## src/rtl/prog_loader.sv

```systemverilog
// Length-prefixed byte-stream loader that writes 16-bit little-endian words to memory from BASE_ADDR.
// Define LOADER_CHECKSUM_EN to require a trailing XOR checksum byte before DONE.
`ifndef REG_WIDTH
`define REG_WIDTH 16
`endif
`ifndef WORD_WIDTH
`define WORD_WIDTH 16
`endif
`ifndef MEM_LEN
`define MEM_LEN 256
`endif

module prog_loader #(
  parameter logic [`REG_WIDTH-1:0] BASE_ADDR = '0,
  parameter int unsigned           MAX_WORDS = `MEM_LEN
) (
  input  logic                   clk,
  input  logic                   rst_n,
  input  logic                   start,
  input  logic [7:0]             rx_data,
  input  logic                   rx_valid,
  output logic                   rx_ready,
  output logic [`REG_WIDTH-1:0]  mem_addr,
  output logic [`WORD_WIDTH-1:0] mem_wdata,
  output logic                   mem_we,
  output logic                   busy,
  output logic                   done,
  output logic                   err,
  output logic [`REG_WIDTH-1:0]  words_loaded
);

  localparam int unsigned RW = `REG_WIDTH;
  localparam int unsigned WW = `WORD_WIDTH;

  typedef enum logic [2:0] {
    S_IDLE,
    S_LEN_LO,
    S_LEN_HI,
    S_DAT_LO,
    S_DAT_HI,
    S_DONE,
`ifdef LOADER_CHECKSUM_EN
    S_ERR,
    S_CHK
`else
    S_ERR
`endif
  } state_t;

`ifdef LOADER_CHECKSUM_EN
  localparam state_t S_END = S_CHK;
`else
  localparam state_t S_END = S_DONE;
`endif

  state_t          state_q, state_d;
  logic [7:0]      cnt_lo_q, cnt_lo_d;
  logic [15:0]     rem_q, rem_d;
  logic [7:0]      lo_q, lo_d;
  logic [RW-1:0]   wl_q, wl_d;
  logic [RW-1:0]   addr_q, addr_d;
  logic [WW-1:0]   wdata_q, wdata_d;
  logic            we_q, we_d;
`ifdef LOADER_CHECKSUM_EN
  logic [7:0]      csum_q, csum_d;
`endif

  logic            accept;
  logic [15:0]     full_cnt;

`ifdef LOADER_CHECKSUM_EN
  assign rx_ready = state_q inside {S_LEN_LO, S_LEN_HI, S_DAT_LO, S_DAT_HI, S_CHK};
`else
  assign rx_ready = state_q inside {S_LEN_LO, S_LEN_HI, S_DAT_LO, S_DAT_HI};
`endif
  assign busy         = !(state_q inside {S_IDLE, S_DONE, S_ERR});
  assign done         = (state_q == S_DONE);
  assign err          = (state_q == S_ERR);
  assign mem_we       = we_q;
  assign mem_addr     = addr_q;
  assign mem_wdata    = wdata_q;
  assign words_loaded = wl_q;

  assign accept   = rx_valid && rx_ready;
  assign full_cnt = {rx_data, cnt_lo_q};

  always_comb begin
    state_d  = state_q;
    cnt_lo_d = cnt_lo_q;
    rem_d    = rem_q;
    lo_d     = lo_q;
    wl_d     = wl_q;
    addr_d   = addr_q;
    wdata_d  = wdata_q;
    we_d     = 1'b0;
`ifdef LOADER_CHECKSUM_EN
    csum_d   = csum_q;
    if (accept && state_q != S_CHK) csum_d = csum_q ^ rx_data;
`endif
    case (state_q)
      S_IDLE, S_DONE, S_ERR: begin
        if (start) begin
          state_d = S_LEN_LO;
          wl_d    = '0;
          rem_d   = '0;
`ifdef LOADER_CHECKSUM_EN
          csum_d  = '0;
`endif
        end
      end
      S_LEN_LO: begin
        if (accept) begin
          cnt_lo_d = rx_data;
          state_d  = S_LEN_HI;
        end
      end
      S_LEN_HI: begin
        if (accept) begin
          rem_d = full_cnt;
          if ({16'd0, full_cnt} > MAX_WORDS) state_d = S_ERR;
          else if (full_cnt == 16'd0)        state_d = S_END;
          else                               state_d = S_DAT_LO;
        end
      end
      S_DAT_LO: begin
        if (accept) begin
          lo_d    = rx_data;
          state_d = S_DAT_HI;
        end
      end
      S_DAT_HI: begin
        // Address uses the pre-increment count; both land on the same edge as mem_we.
        if (accept) begin
          we_d    = 1'b1;
          addr_d  = BASE_ADDR + wl_q;
          wdata_d = WW'({rx_data, lo_q});
          wl_d    = wl_q + RW'(1);
          rem_d   = rem_q - 16'd1;
          state_d = (rem_q == 16'd1) ? S_END : S_DAT_LO;
        end
      end
`ifdef LOADER_CHECKSUM_EN
      S_CHK: begin
        if (accept) state_d = (rx_data == csum_q) ? S_DONE : S_ERR;
      end
`endif
      default: state_d = S_IDLE;
    endcase
  end

  always_ff @(posedge clk) begin
    if (!rst_n) begin
      state_q  <= S_IDLE;
      cnt_lo_q <= '0;
      rem_q    <= '0;
      lo_q     <= '0;
      wl_q     <= '0;
      addr_q   <= '0;
      wdata_q  <= '0;
      we_q     <= 1'b0;
`ifdef LOADER_CHECKSUM_EN
      csum_q   <= '0;
`endif
    end else begin
      state_q  <= state_d;
      cnt_lo_q <= cnt_lo_d;
      rem_q    <= rem_d;
      lo_q     <= lo_d;
      wl_q     <= wl_d;
      addr_q   <= addr_d;
      wdata_q  <= wdata_d;
      we_q     <= we_d;
`ifdef LOADER_CHECKSUM_EN
      csum_q   <= csum_d;
`endif
    end
  end

endmodule

```

## config.mk

```make
export PLATFORM = ihp-sg13g2
export DESIGN_NAME = prog_loader
export DESIGN_NICKNAME = d
export VERILOG_FILES = /design/src/rtl/prog_loader.sv
export SDC_FILE = /design/constraint.sdc
export NUM_CORES = 1
export LEC_CHECK = 0
export ABC_AREA = 1
export BUFFER_PORTS_ARGS = -buffer_cell sg13g2_buf_2
export CAP_MARGIN = 0
export CORE_MARGIN = 20
export CORE_UTILIZATION = 58
export CTS_BUF_LIST = sg13g2_buf_8
export DETAILED_ROUTE_END_ITERATION = 16
export PLACE_DENSITY = 0.88
export SKIP_CTS_REPAIR_TIMING = 1
export SYNTH_ARGS = -nofsm -noshare
export SYNTH_HDL_FRONTEND = slang
export SYNTH_SLANG_ARGS = --single-unit
export TNS_END_PERCENT = 30
```

## constraint.sdc

```tcl
create_clock -name clk -period 1.7 [get_ports clk]
set_clock_uncertainty 0.15 [all_clocks]
set_input_delay 0 -clock clk [delete_from_list [all_inputs] [get_ports clk]]
set_output_delay 0 -clock clk [all_outputs]
set_load 0.02 [all_outputs]
```

==> results of run 1 <==
-- final cells by class --
cell class / instances / share of cell area [%]
timing repair buffer: 117 / 11.43
clock inverter: 12 / 0.6823
clock buffer: 17 / 4.189
tie: 84 / 6.368
sequential: 84 / 43.04
multi-input combinational: 312 / 30.27
inverter: 68 / 4.018
-- final timing paths --
kind	start	endpoint	slack, ns	cells after the start
min reg2reg	lo_q[6]$_SDFFE_PN0P_	lo_q[6]$_SDFFE_PN0P_	0.15	2
max reg2reg	state_q[1]$_SDFFE_PN0P_	words_loaded[11]$_SDFFE_PN0P_	0.11	12
max	state_q[1]$_SDFFE_PN0P_	words_loaded[11]$_SDFFE_PN0P_	0.11	12
min	lo_q[6]$_SDFFE_PN0P_	lo_q[6]$_SDFFE_PN0P_	0.15	2
-- power groups by stage --
stage | registers (mW) | logic [mW] | clock network, mW
2_1_floorplan | 3.34 | 0.991 | 0
6_report | 3.29 | 1.56 | 1.27
3_5_place_dp | 3.31 | 1.46 | 0
3_3_place_gp | 3.29 | 1.37 | 0
5_1_grt | 3.31 | 1.70 | 1.36
4_1_cts | 3.28 | 1.47 | 1.29
-- kinds of logic (layout without fill, tap and decap cells) --
kind of cell	after synthesis	count (layout)	share of synthesized area [%]
buf+inv	92	214	7.925
other cells	1	84	0.09520
flops	84	84	53.98
simple gates	141	141	16.75
xor+xnor	8	8	1.523
compound gates	163	163	19.73
-- sequential cells by signal (all words and copies together), names as in the netlist --
name	flops
rem_q	16
lo_q	8
words_loaded	16
mem_addr	16
state_q	3
cnt_lo_q	8
mem_wdata	16
mem_we	1
-- Yosys cell counts --
| cell type | count | area, um^2 |
|---|---|---|
| sg13g2_xnor2_1 | 8 | 116.1 |
| sg13g2_a21oi_2 | 1 | 14.52 |
| sg13g2_nor2b_2 | 1 | 12.70 |
| sg13g2_inv_1 | 64 | 348.4 |
| sg13g2_buf_4 | 4 | 58.06 |
| sg13g2_tiehi | 1 | 7.258 |
| sg13g2_o21ai_1 | 72 | 653.2 |
| sg13g2_buf_2 | 2 | 18.14 |
| sg13g2_and3_1 | 2 | 25.40 |
| sg13g2_nor2_2 | 6 | 65.32 |
| sg13g2_inv_2 | 3 | 21.77 |
| sg13g2_and2_1 | 1 | 9.072 |
| sg13g2_nor4_1 | 2 | 21.77 |
| sg13g2_nor2b_1 | 2 | 18.14 |
| sg13g2_nand4_1 | 10 | 108.9 |
| sg13g2_nor2_1 | 37 | 268.5 |
| sg13g2_nand2_1 | 36 | 261.3 |
| sg13g2_nand2b_1 | 3 | 27.22 |
| sg13g2_a21oi_1 | 80 | 725.8 |
| sg13g2_dfrbpq_1 | 84 | 4115 |
| sg13g2_nand3_1 | 11 | 99.79 |
| sg13g2_nor3_1 | 15 | 136.1 |
| sg13g2_nand2_2 | 4 | 43.55 |
| sg13g2_a21o_1 | 1 | 12.70 |
| sg13g2_a22oi_1 | 9 | 97.64 |
| sg13g2_inv_4 | 1 | 10.89 |
| sg13g2_nor3_2 | 11 | 179.6 |
| sg13g2_buf_1 | 17 | 123.4 |
| sg13g2_buf_8 | 1 | 23.59 |
-- worst min-delay path: cells and delay by family, from the launching register on --
family / cells / cell delay (ns)
buffers and inverters: 1 / 0.05
AO/OA/AOI/OAI: 1 / 0.05
flip-flops: 1 / 0.17
-- metal layers --
layer | vias to the layer above | global-route usage (%) | routed length [um]
Metal5 | - | 0 | 1
Metal4 | 2 | 0.3279 | 995
Metal3 | 151 | 12.47 | 6196
Metal2 | 1780 | 25.01 | 8698
Metal1 | 2029 | - | -
-- cells in the final DEF (no fill, tap or decap) --
cell type             instances
sg13g2_a21o_1                 1
sg13g2_a21oi_1               80
sg13g2_a21oi_2                1
sg13g2_a22oi_1                9
sg13g2_and2_1                 1
sg13g2_and3_1                 2
sg13g2_buf_1                 36
sg13g2_buf_2                 68
sg13g2_buf_4                  2
sg13g2_buf_8                 18
sg13g2_dfrbpq_1              81
sg13g2_dfrbpq_2               3
sg13g2_dlygate4sd3_1         10
sg13g2_inv_1                 76
sg13g2_inv_2                  2
sg13g2_inv_4                  2
sg13g2_nand2_1               36
sg13g2_nand2_2                4
sg13g2_nand2b_1               3
sg13g2_nand3_1               11
sg13g2_nand4_1               10
sg13g2_nor2_1                37
sg13g2_nor2_2                 6
sg13g2_nor2b_1                2
sg13g2_nor2b_2                1
sg13g2_nor3_1                15
sg13g2_nor3_2                11
sg13g2_nor4_1                 2
sg13g2_o21ai_1               72
sg13g2_tiehi                 84
sg13g2_xnor2_1                8
-- stage by stage --
step           instances  worst slack [ns]  power [mW]  util [%]
5_1_grt              694         -0.005638       6.370     76.44
2_1_floorplan        572            0.3798       4.333         -
4_1_cts              681           0.05890       6.043     74.78
3_3_place_gp         652            0.1998       4.667     71.05
6_report             694            0.1136       6.109     76.44
3_5_place_dp         652            0.1097       4.762     71.05
==> results.cfg, run 1 <==
[outcome]
status = finished with violations
violated_checks = max-fanout violations

[clocking]
clkLatencyLatePin_ns = 0.23
ctsHtreeMaxLevel = 4
tritoncts_clock_tree = built
cts_max_path_buffers = 2
numCtsBuffers = 17
clock_tree.root_cell = sg13g2_buf_8
clkSlewWorstSetupHoldPaths_ns = 0.03
sinks_on_clock_net = 84

[global_routing]
grt_pass1_vias = 3813
grt_use_total_pct = 9.051
grt_pass1_wl_um = 24620
grt_max_degree = 17
globalRouteOverflowTotal = 0
initial_antenna_violation_count = 0

[worst_hold_path]
hold_path.class = reg -> reg

[timing]
maxClockFrequency_ghz = 0.6304
fin_worst_hold_slack_ns = 0.1497
final.setup.tns_ns = 0
max_slew.worst_pin.slew_ns = 0.2549
final_cycle_share_pct = 93.32
drv_fanout = 1
final-max-slew-violation-count = 0
worst_slew_margin_rel_pct = 89.83
setup_viol = 0
hold_violations = 0
final_critical_path_time_including_i_o_delays_and_setup_ns = 1.586

[critical_path]
startpoint_type = flip-flop
crit_fanout = 8
timing.critical_path.arrival_ns = 1.53
critical_path_buf_inv_count = 6
timing.critical_path.max_delay_family = buffers and inverters
largest_stage_delay_on_the_critical_path_ns = 0.22
worstSetupEndpointType = flip-flop
critPathKind = reg -> reg
cp.required_ns = 1.64
crit_path_top_delay_cell = sg13g2_dfrbpq_2
critical_path.cell_chain = nor2_2 > nor2_2 > inv_1 > nand3_1 > nand3_1 > buf_4 > buf_4 > inv_2 > a21oi_2 > inv_4 > buf_2 > nor3_1

[detailed_routing]
dr_total_vias = 3962
routed_wl_um = 15890
1st_iter_drt_viols = 306
detailedRoute.firstPassIterationCount = 4
vias_per_cell = 5.709
drcViolationCount = 0
routedWlPerCell_um = 22.90
drt.antenna.violating_nets = 0

[layout]
area_growth_syn_to_layout_pct = 25.56
post_route_cells_drive_above_1_share_pct = 17.00
multi_input_area_um2 = 2898
ff_latch_area_um2 = 4121
antennaDiodeCount = 0
final_instance_area_um2 = 9573
num-fill-cells = 549
layout.nets = 696

[synth]
netlist_area_um2 = 7624
syn_inst = 489
synth.avg_cell_area_um2 = 15.59
synth_warnings = 1
synth.ff_latch_count = 84
synthDistinctLibCells = 29
synth_sequential_area_ratio_pct = 53.98

[power]
switching_share_pct = 27.51
comb_power_share_pct = 25.5
cellInternalPower_mw = 4.428
p_clk_share_pct = 20.7
vdd.ir_drop.worst_mv = 13.21
power.density_cell_area_nw_per_um2 = 638.2
power.net_switching_mw = 1.681
power.leakage_nw = 241.3
sequentialPowerShare_pct = 53.8

[placed_design]
weighted_congestion_at_the_end_of_routability_driven_global_placement = 0.5272
place.port_buffers = 64
detailed_place_hpwl_um = 12160
post_dp_cell_area_um2 = 8898

[floorplanning]
core_region_area_um2 = 12520
dieWidth_um = 154.7
well_tap_count = 0
placementRows = 29
io_pins = 65
die_h_um = 154.7
floorplan.die_area_um2 = 23920
floorplan.initialDensity_pct = 60.88

[flow_run]
drv.max_cap_violation_count = 0
Note: power is estimated with default switching activity, not from simulation.
==> inputs of run 2 (changes only) <==
==> constraint.sdc (replaced) <==
create_clock -name clk -period 1.7 [get_ports clk]
set_clock_uncertainty 0.15 [all_clocks]
set_input_delay 0.255 -clock clk [delete_from_list [all_inputs] [get_ports clk]]
set_output_delay 0.255 -clock clk [all_outputs]
set_load 0.02 [all_outputs]
==> run 2 against run 1 <==
Net effect:
- the run still ends with max-fanout violations unresolved
- cell area down 2.0%
- worst hold slack worse by 0.066 ns
- sequential power about the same
- first-iteration DRC count up 27%
- largest cell class unchanged
- routed wire length down 2.6%
- utilization down 1.6 points
- power down 1.2%
- combinational power down 5%
- sequential share of layout area up 0.84 points
- largest power group unchanged
- fmax up 0.12%
- via count down 0.10%
- critical endpoint is now words_loaded[13]$_SDFFE_PN0P_
- die area unchanged
==> results.cfg, run 2 (synthesis results as in run 1) <==
[placed_design]
weighted_congestion_at_the_end_of_routability_driven_global_placement = 0.5288
place.port_buffers = 64
detailed_place_hpwl_um = 12030
dpl.cell_count = 653

[worst_hold_path]
hold_path.class = in -> reg
hold_path_startpoint = rst_n

[global_routing]
grt_use_total_pct = 8.942
initial_antenna_violation_count = 0
grt_max_degree = 17
grt_pass1_wl_um = 24470
globalRouteOverflowTotal = 0
grt_pass1_vias = 3905

[floorplanning]
io_pins = 65
floorplan.die_area_um2 = 23920
floorplan.initialDensity_pct = 60.88
well_tap_count = 0
dieWidth_um = 154.7
die_h_um = 154.7
placementRows = 29
core_region_area_um2 = 12520

[clocking]
clkSlewWorstSetupHoldPaths_ns = 0.03
tritoncts_clock_tree = built
cts_max_path_buffers = 2
ctsHtreeMaxLevel = 4
numCtsBuffers = 17
sinks_on_clock_net = 84
clock_tree.root_cell = sg13g2_buf_8
clkLatencyLatePin_ns = 0.23

[flow_run]
drv.max_cap_violation_count = 0

[layout]
post_route_cells_drive_above_1_share_pct = 16.84
ff_latch_area_um2 = 4115
finalNonFillerCells = 683
most-common-layout-cells = 84 x sg13g2_dfrbpq_1, 84 x sg13g2_tiehi, 80 x sg13g2_a21oi_1, 76 x sg13g2_inv_1, 72 x sg13g2_o21ai_1
antennaDiodeCount = 0
area_growth_syn_to_layout_pct = 22.99
utilization_pct = 74.88
layout.nets = 685
multi_input_area_um2 = 2898
num-fill-cells = 570

[critical_path]
timing.critical_path.from = state_q[1]$_SDFFE_PN0P_
largest_stage_delay_on_the_critical_path_ns = 0.26
critical_path.cell_chain = nor2_2 > nor2_2 > inv_1 > nand3_1 > nand3_1 > buf_1 > nor3_1 > nor2_1 > nor3_2
critPathKind = reg -> reg
crit_fanout = 7
crit_path_top_delay_cell = sg13g2_dfrbpq_1
cp.required_ns = 1.65
timing.critical_path.arrival_ns = 1.54
regToRegStartpoint = state_q[1]$_SDFFE_PN0P_
reg2reg_setup_slack_ns = 0.12
startpoint_type = flip-flop
worstSetupEndpointType = flip-flop

[timing]
setup_viol = 0
worst_slew_margin_rel_pct = 89.33
max_slew.worst_pin.slew_ns = 0.2676
final_critical_path_time_including_i_o_delays_and_setup_ns = 1.584
drv_fanout = 1
final.setup.tns_ns = 0
final-max-slew-violation-count = 0
maxClockFrequency_ghz = 0.6311
final_cycle_share_pct = 93.21
rsz0062_at_grt = no
hold_violations = 0

[outcome]
status = finished with violations
violated_checks = max-fanout violations

[detailed_routing]
routed_wl_um = 15490
1st_iter_drt_viols = 390
drt.antenna.violating_nets = 0
detailedRoute.firstPassIterationCount = 4
routedWlPerCell_um = 22.67
dr_total_vias = 3958
drcViolationCount = 0
vias_per_cell = 5.795

[power]
power.density_cell_area_nw_per_um2 = 643.9
power.leakage_nw = 247.3
total_power_mw = 6.038
vdd.ir_drop.worst_mv = 10.32
run 2: changes by cell type in the layout (fill, tap and decap cells not counted):
cell and delta:
sg13g2_buf_4 -1, sg13g2_buf_8 -1, sg13g2_buf_2 +2, sg13g2_buf_1 -1
sg13g2_dfrbpq_1 +3, sg13g2_dfrbpq_2 -3, sg13g2_dlygate4sd3_1 -10
run 2: path summary, 6_finish.rpt:
| kind | end | cells after the start |
|---|---|---|
| worst max-delay path | words_loaded[13]$_SDFFE_PN0P_ | 9 |
| worst min-delay path | mem_wdata[0]$_SDFFE_PN0P_ | 3 |
| worst max register to register | words_loaded[13]$_SDFFE_PN0P_ | 9 |
| worst min register to register | mem_wdata[5]$_SDFFE_PN0P_ | 2 |
run 2: area by class of cell:
class / instances / area share, %
Inverter: 68 / 4.102
Sequential cell: 84 / 43.89
Clock inverter: 12 / 0.6966
Tie cell: 84 / 6.502
Multi-Input combinational cell: 312 / 30.90
Clock buffer: 17 / 4.276
Timing Repair Buffer: 106 / 9.636
run 2: per-stage QoR:
step,cell area [um^2],hold slack (ns),setup slack [ns]
global placement,8898,0.1270,0.2093
floorplan,8226,0.1192,0.3798
global route,9377,0.07429,0.001161
detailed placement,8898,0.1296,0.1001
finish,9377,0.08359,0.1155
CTS,9364,0.07002,0.07380
run 2: report_power, final:
part	total, mW	switching [mW]	internal, mW
Combinational	1.48	0.970	0.506
Sequential	3.28	0.157	3.13
Clock	1.28	0.529	0.749
Total	6.04	1.66	4.38
run 2: routing by layer:
layer / wire, um / global-route usage (%) / part of all wire (%) / vias to the layer above
Metal3: 6255 / 12.64 / 40 / 125
Metal5: 0 / 0 / 0 / -
Metal1: - / - / - / 2005
Metal4: 646 / 0.09643 / 4.2 / 0
Metal2: 8583 / 24.51 / 55 / 1828
run 2: worst max-delay path: cells and delay by family (launching register included):
| kind | cells | cell delay, ns |
|---|---|---|
| and+or+nand+nor | 7 | 0.82 |
| DFF | 1 | 0.26 |
| buffers and inverters | 2 | 0.23 |
==> inputs of run 3 (changes only) <==
Settings changed: CORE_UTILIZATION 58 to 40, PLACE_DENSITY 0.88 to 0.65.
==> run 3 against run 2 <==
Net effect:
- the flow still finishes with violations (max-fanout violations)
- die area up 33%
- register-to-register slack better by 0.06 ns
- critical path type unchanged
- fmax rose by 4.3%
- global-route usage fell by 2.2 points
- setup slack improved by 0.065 ns
- sequential power about the same
- critical path depth rose by 1
- highest routed layer unchanged
- clock power is essentially flat
- count of clock-buffer cells in the layout did not move
==> results.cfg, run 3 (synthesis results as in run 1) <==
[global_routing]
grt_use_total_pct = 6.717
groute.layer.metal3.usage_pct = 10.41
gr-usage-metal2_pct = 17.25
metal4_usage_pct = 0
grt.busiest_layer = Metal2
globalRouteOverflowTotal = 0
grt_max_degree = 17
grt_pass1_vias = 3899
grt_pass1_wl_um = 24250
initial_antenna_violation_count = 0

[outcome]
status = finished with violations
violated_checks = max-fanout violations

[detailed_routing]
1st_iter_drt_viols = 181
routed_wl_um = 15150
detailedRoute.firstPassIterationCount = 4
vias_per_cell = 5.451
drt.antenna.violating_nets = 0
drcViolationCount = 0
routedWlPerCell_um = 22.17
dr_total_vias = 3723

[power]
power.net_switching_mw = 1.631
power.leakage_nw = 594.6
switching_share_pct = 27.07
cellInternalPower_mw = 4.394
comb_power_share_pct = 24.2
sequentialPowerShare_pct = 54.5
power.density_cell_area_nw_per_um2 = 640.0
vdd.ir_drop.worst_mv = 21.08
p_clk_share_pct = 21.3
total_power_mw = 6.026

[critical_path]
timing.critical_path.from = state_q[1]$_SDFFE_PN0P_
worstSetupEndpointType = flip-flop
regToRegStartpoint = state_q[1]$_SDFFE_PN0P_
startpoint_type = flip-flop
crit_fanout = 7
timing.critical_path.arrival_ns = 1.46
critPathKind = reg -> reg
cp.required_ns = 1.64

[floorplanning]
dieWidth_um = 178.1
floorplan.die_area_um2 = 31710
placementRows = 35
floorplan.initialDensity_pct = 41.83
well_tap_count = 0
core_region_area_um2 = 18230
die_h_um = 178.1
io_pins = 65

[timing]
final.setup.tns_ns = 0
final_cycle_share_pct = 89.39
final-max-slew-violation-count = 0
final_critical_path_time_including_i_o_delays_and_setup_ns = 1.520
max_slew.worst_pin.slew_ns = 0.2632
rsz0062_at_grt = no
setup_viol = 0
drv_fanout = 1
worst_slew_margin_rel_pct = 89.50
finalWorstSetupSlack_ns = 0.1804
maxClockFrequency_ghz = 0.6581
hold_violations = 0

[placed_design]
dpl.cell_count = 654
weighted_congestion_at_the_end_of_routability_driven_global_placement = 0.5203
detailed_place_hpwl_um = 12060
place.port_buffers = 64
placement.setup.worst_slack_ns = 0.1727

[layout]
most-common-layout-cells = 84 x sg13g2_tiehi, 82 x sg13g2_dfrbpq_1, 80 x sg13g2_a21oi_1, 76 x sg13g2_inv_1, 72 x sg13g2_o21ai_1
layout.nets = 685
final_common_cell = sg13g2_tiehi
post_route_cells_drive_above_1_share_pct = 16.69
area_growth_syn_to_layout_pct = 23.49
utilization_pct = 51.66
finalNonFillerCells = 683
antennaDiodeCount = 0

[clocking]
cts_max_path_buffers = 2
clock_tree.root_cell = sg13g2_buf_8
ctsHtreeMaxLevel = 4
sinks_on_clock_net = 84
tritoncts_clock_tree = built
numCtsBuffers = 17
clkSlewWorstSetupHoldPaths_ns = 0.03
clkLatencyLatePin_ns = 0.23

[worst_hold_path]
hold_path.class = in -> reg
hold_path_startpoint = rx_data[6]

[flow_run]
drv.max_cap_violation_count = 0
run 3: changes by cell type in the layout (fill, tap and decap cells not counted):
cell / before / now
sg13g2_buf_2: 70 / 64
sg13g2_buf_1: 35 / 38
sg13g2_dfrbpq_2: 0 / 2
sg13g2_inv_2: 2 / 3
sg13g2_inv_4: 2 / 1
sg13g2_dfrbpq_1: 84 / 82
sg13g2_buf_8: 17 / 20
run 3: path summary, 6_finish.rpt:
kind / to / slack [ns] / cells past startpoint
max: words_loaded[6]$_SDFFE_PN0P_ / 0.18 / 10
min: mem_wdata[14]$_SDFFE_PN0P_ / 0.1 / 3
max reg2reg: words_loaded[6]$_SDFFE_PN0P_ / 0.18 / 10
min reg2reg: lo_q[3]$_SDFFE_PN0P_ / 0.14 / 2
run 3: critical path, cell delays in order (launching register included):
cell	delay, ns
sg13g2_dfrbpq_2	0.22
sg13g2_nor2_2	0.10
sg13g2_nor2_2	0.06
sg13g2_inv_1	0.06
sg13g2_nand3_1	0.16
sg13g2_nand3_1	0.16
sg13g2_inv_2	0.05
sg13g2_a21oi_2	0.08
sg13g2_inv_2	0.11
sg13g2_buf_4	0.13
sg13g2_nor3_1	0.11
run 3: power by group through the flow:
stage	clock (mW)	sequential [mW]	combinational, mW
after floorplan	0	3.34	0.991
final	1.28	3.29	1.46
after global routing	1.39	3.31	1.64
after detailed placement	0	3.31	1.45
after global placement	0	3.30	1.42
after CTS	1.31	3.28	1.46
run 3: final cells by class:
cell class                 count  area, um^2
tie                           84       609.6
timing repair buffer         106       941.7
clock buffer                  17       401.0
inverter                      68       381.0
fill                        1050        8811
multi-input combinational    312        2898
clock inverter                12       65.32
sequential                    84        4119
run 3: per-stage QoR:
| stage | hold slack, ns | instance area [um^2] |
|---|---|---|
| finish | 0.09650 | 9415 |
| global route | 0.08890 | 9415 |
| CTS | 0.08572 | 9411 |
| detailed placement | 0.1338 | 8945 |
| global placement | 0.1325 | 8945 |
| floorplan | 0.1192 | 8226 |
run 3: layer usage:
metal   vias up  routed length, um
Metal5        -                  0
Metal1     2004                  -
Metal2     1662               8273
Metal4        0                304
Metal3       57               6567
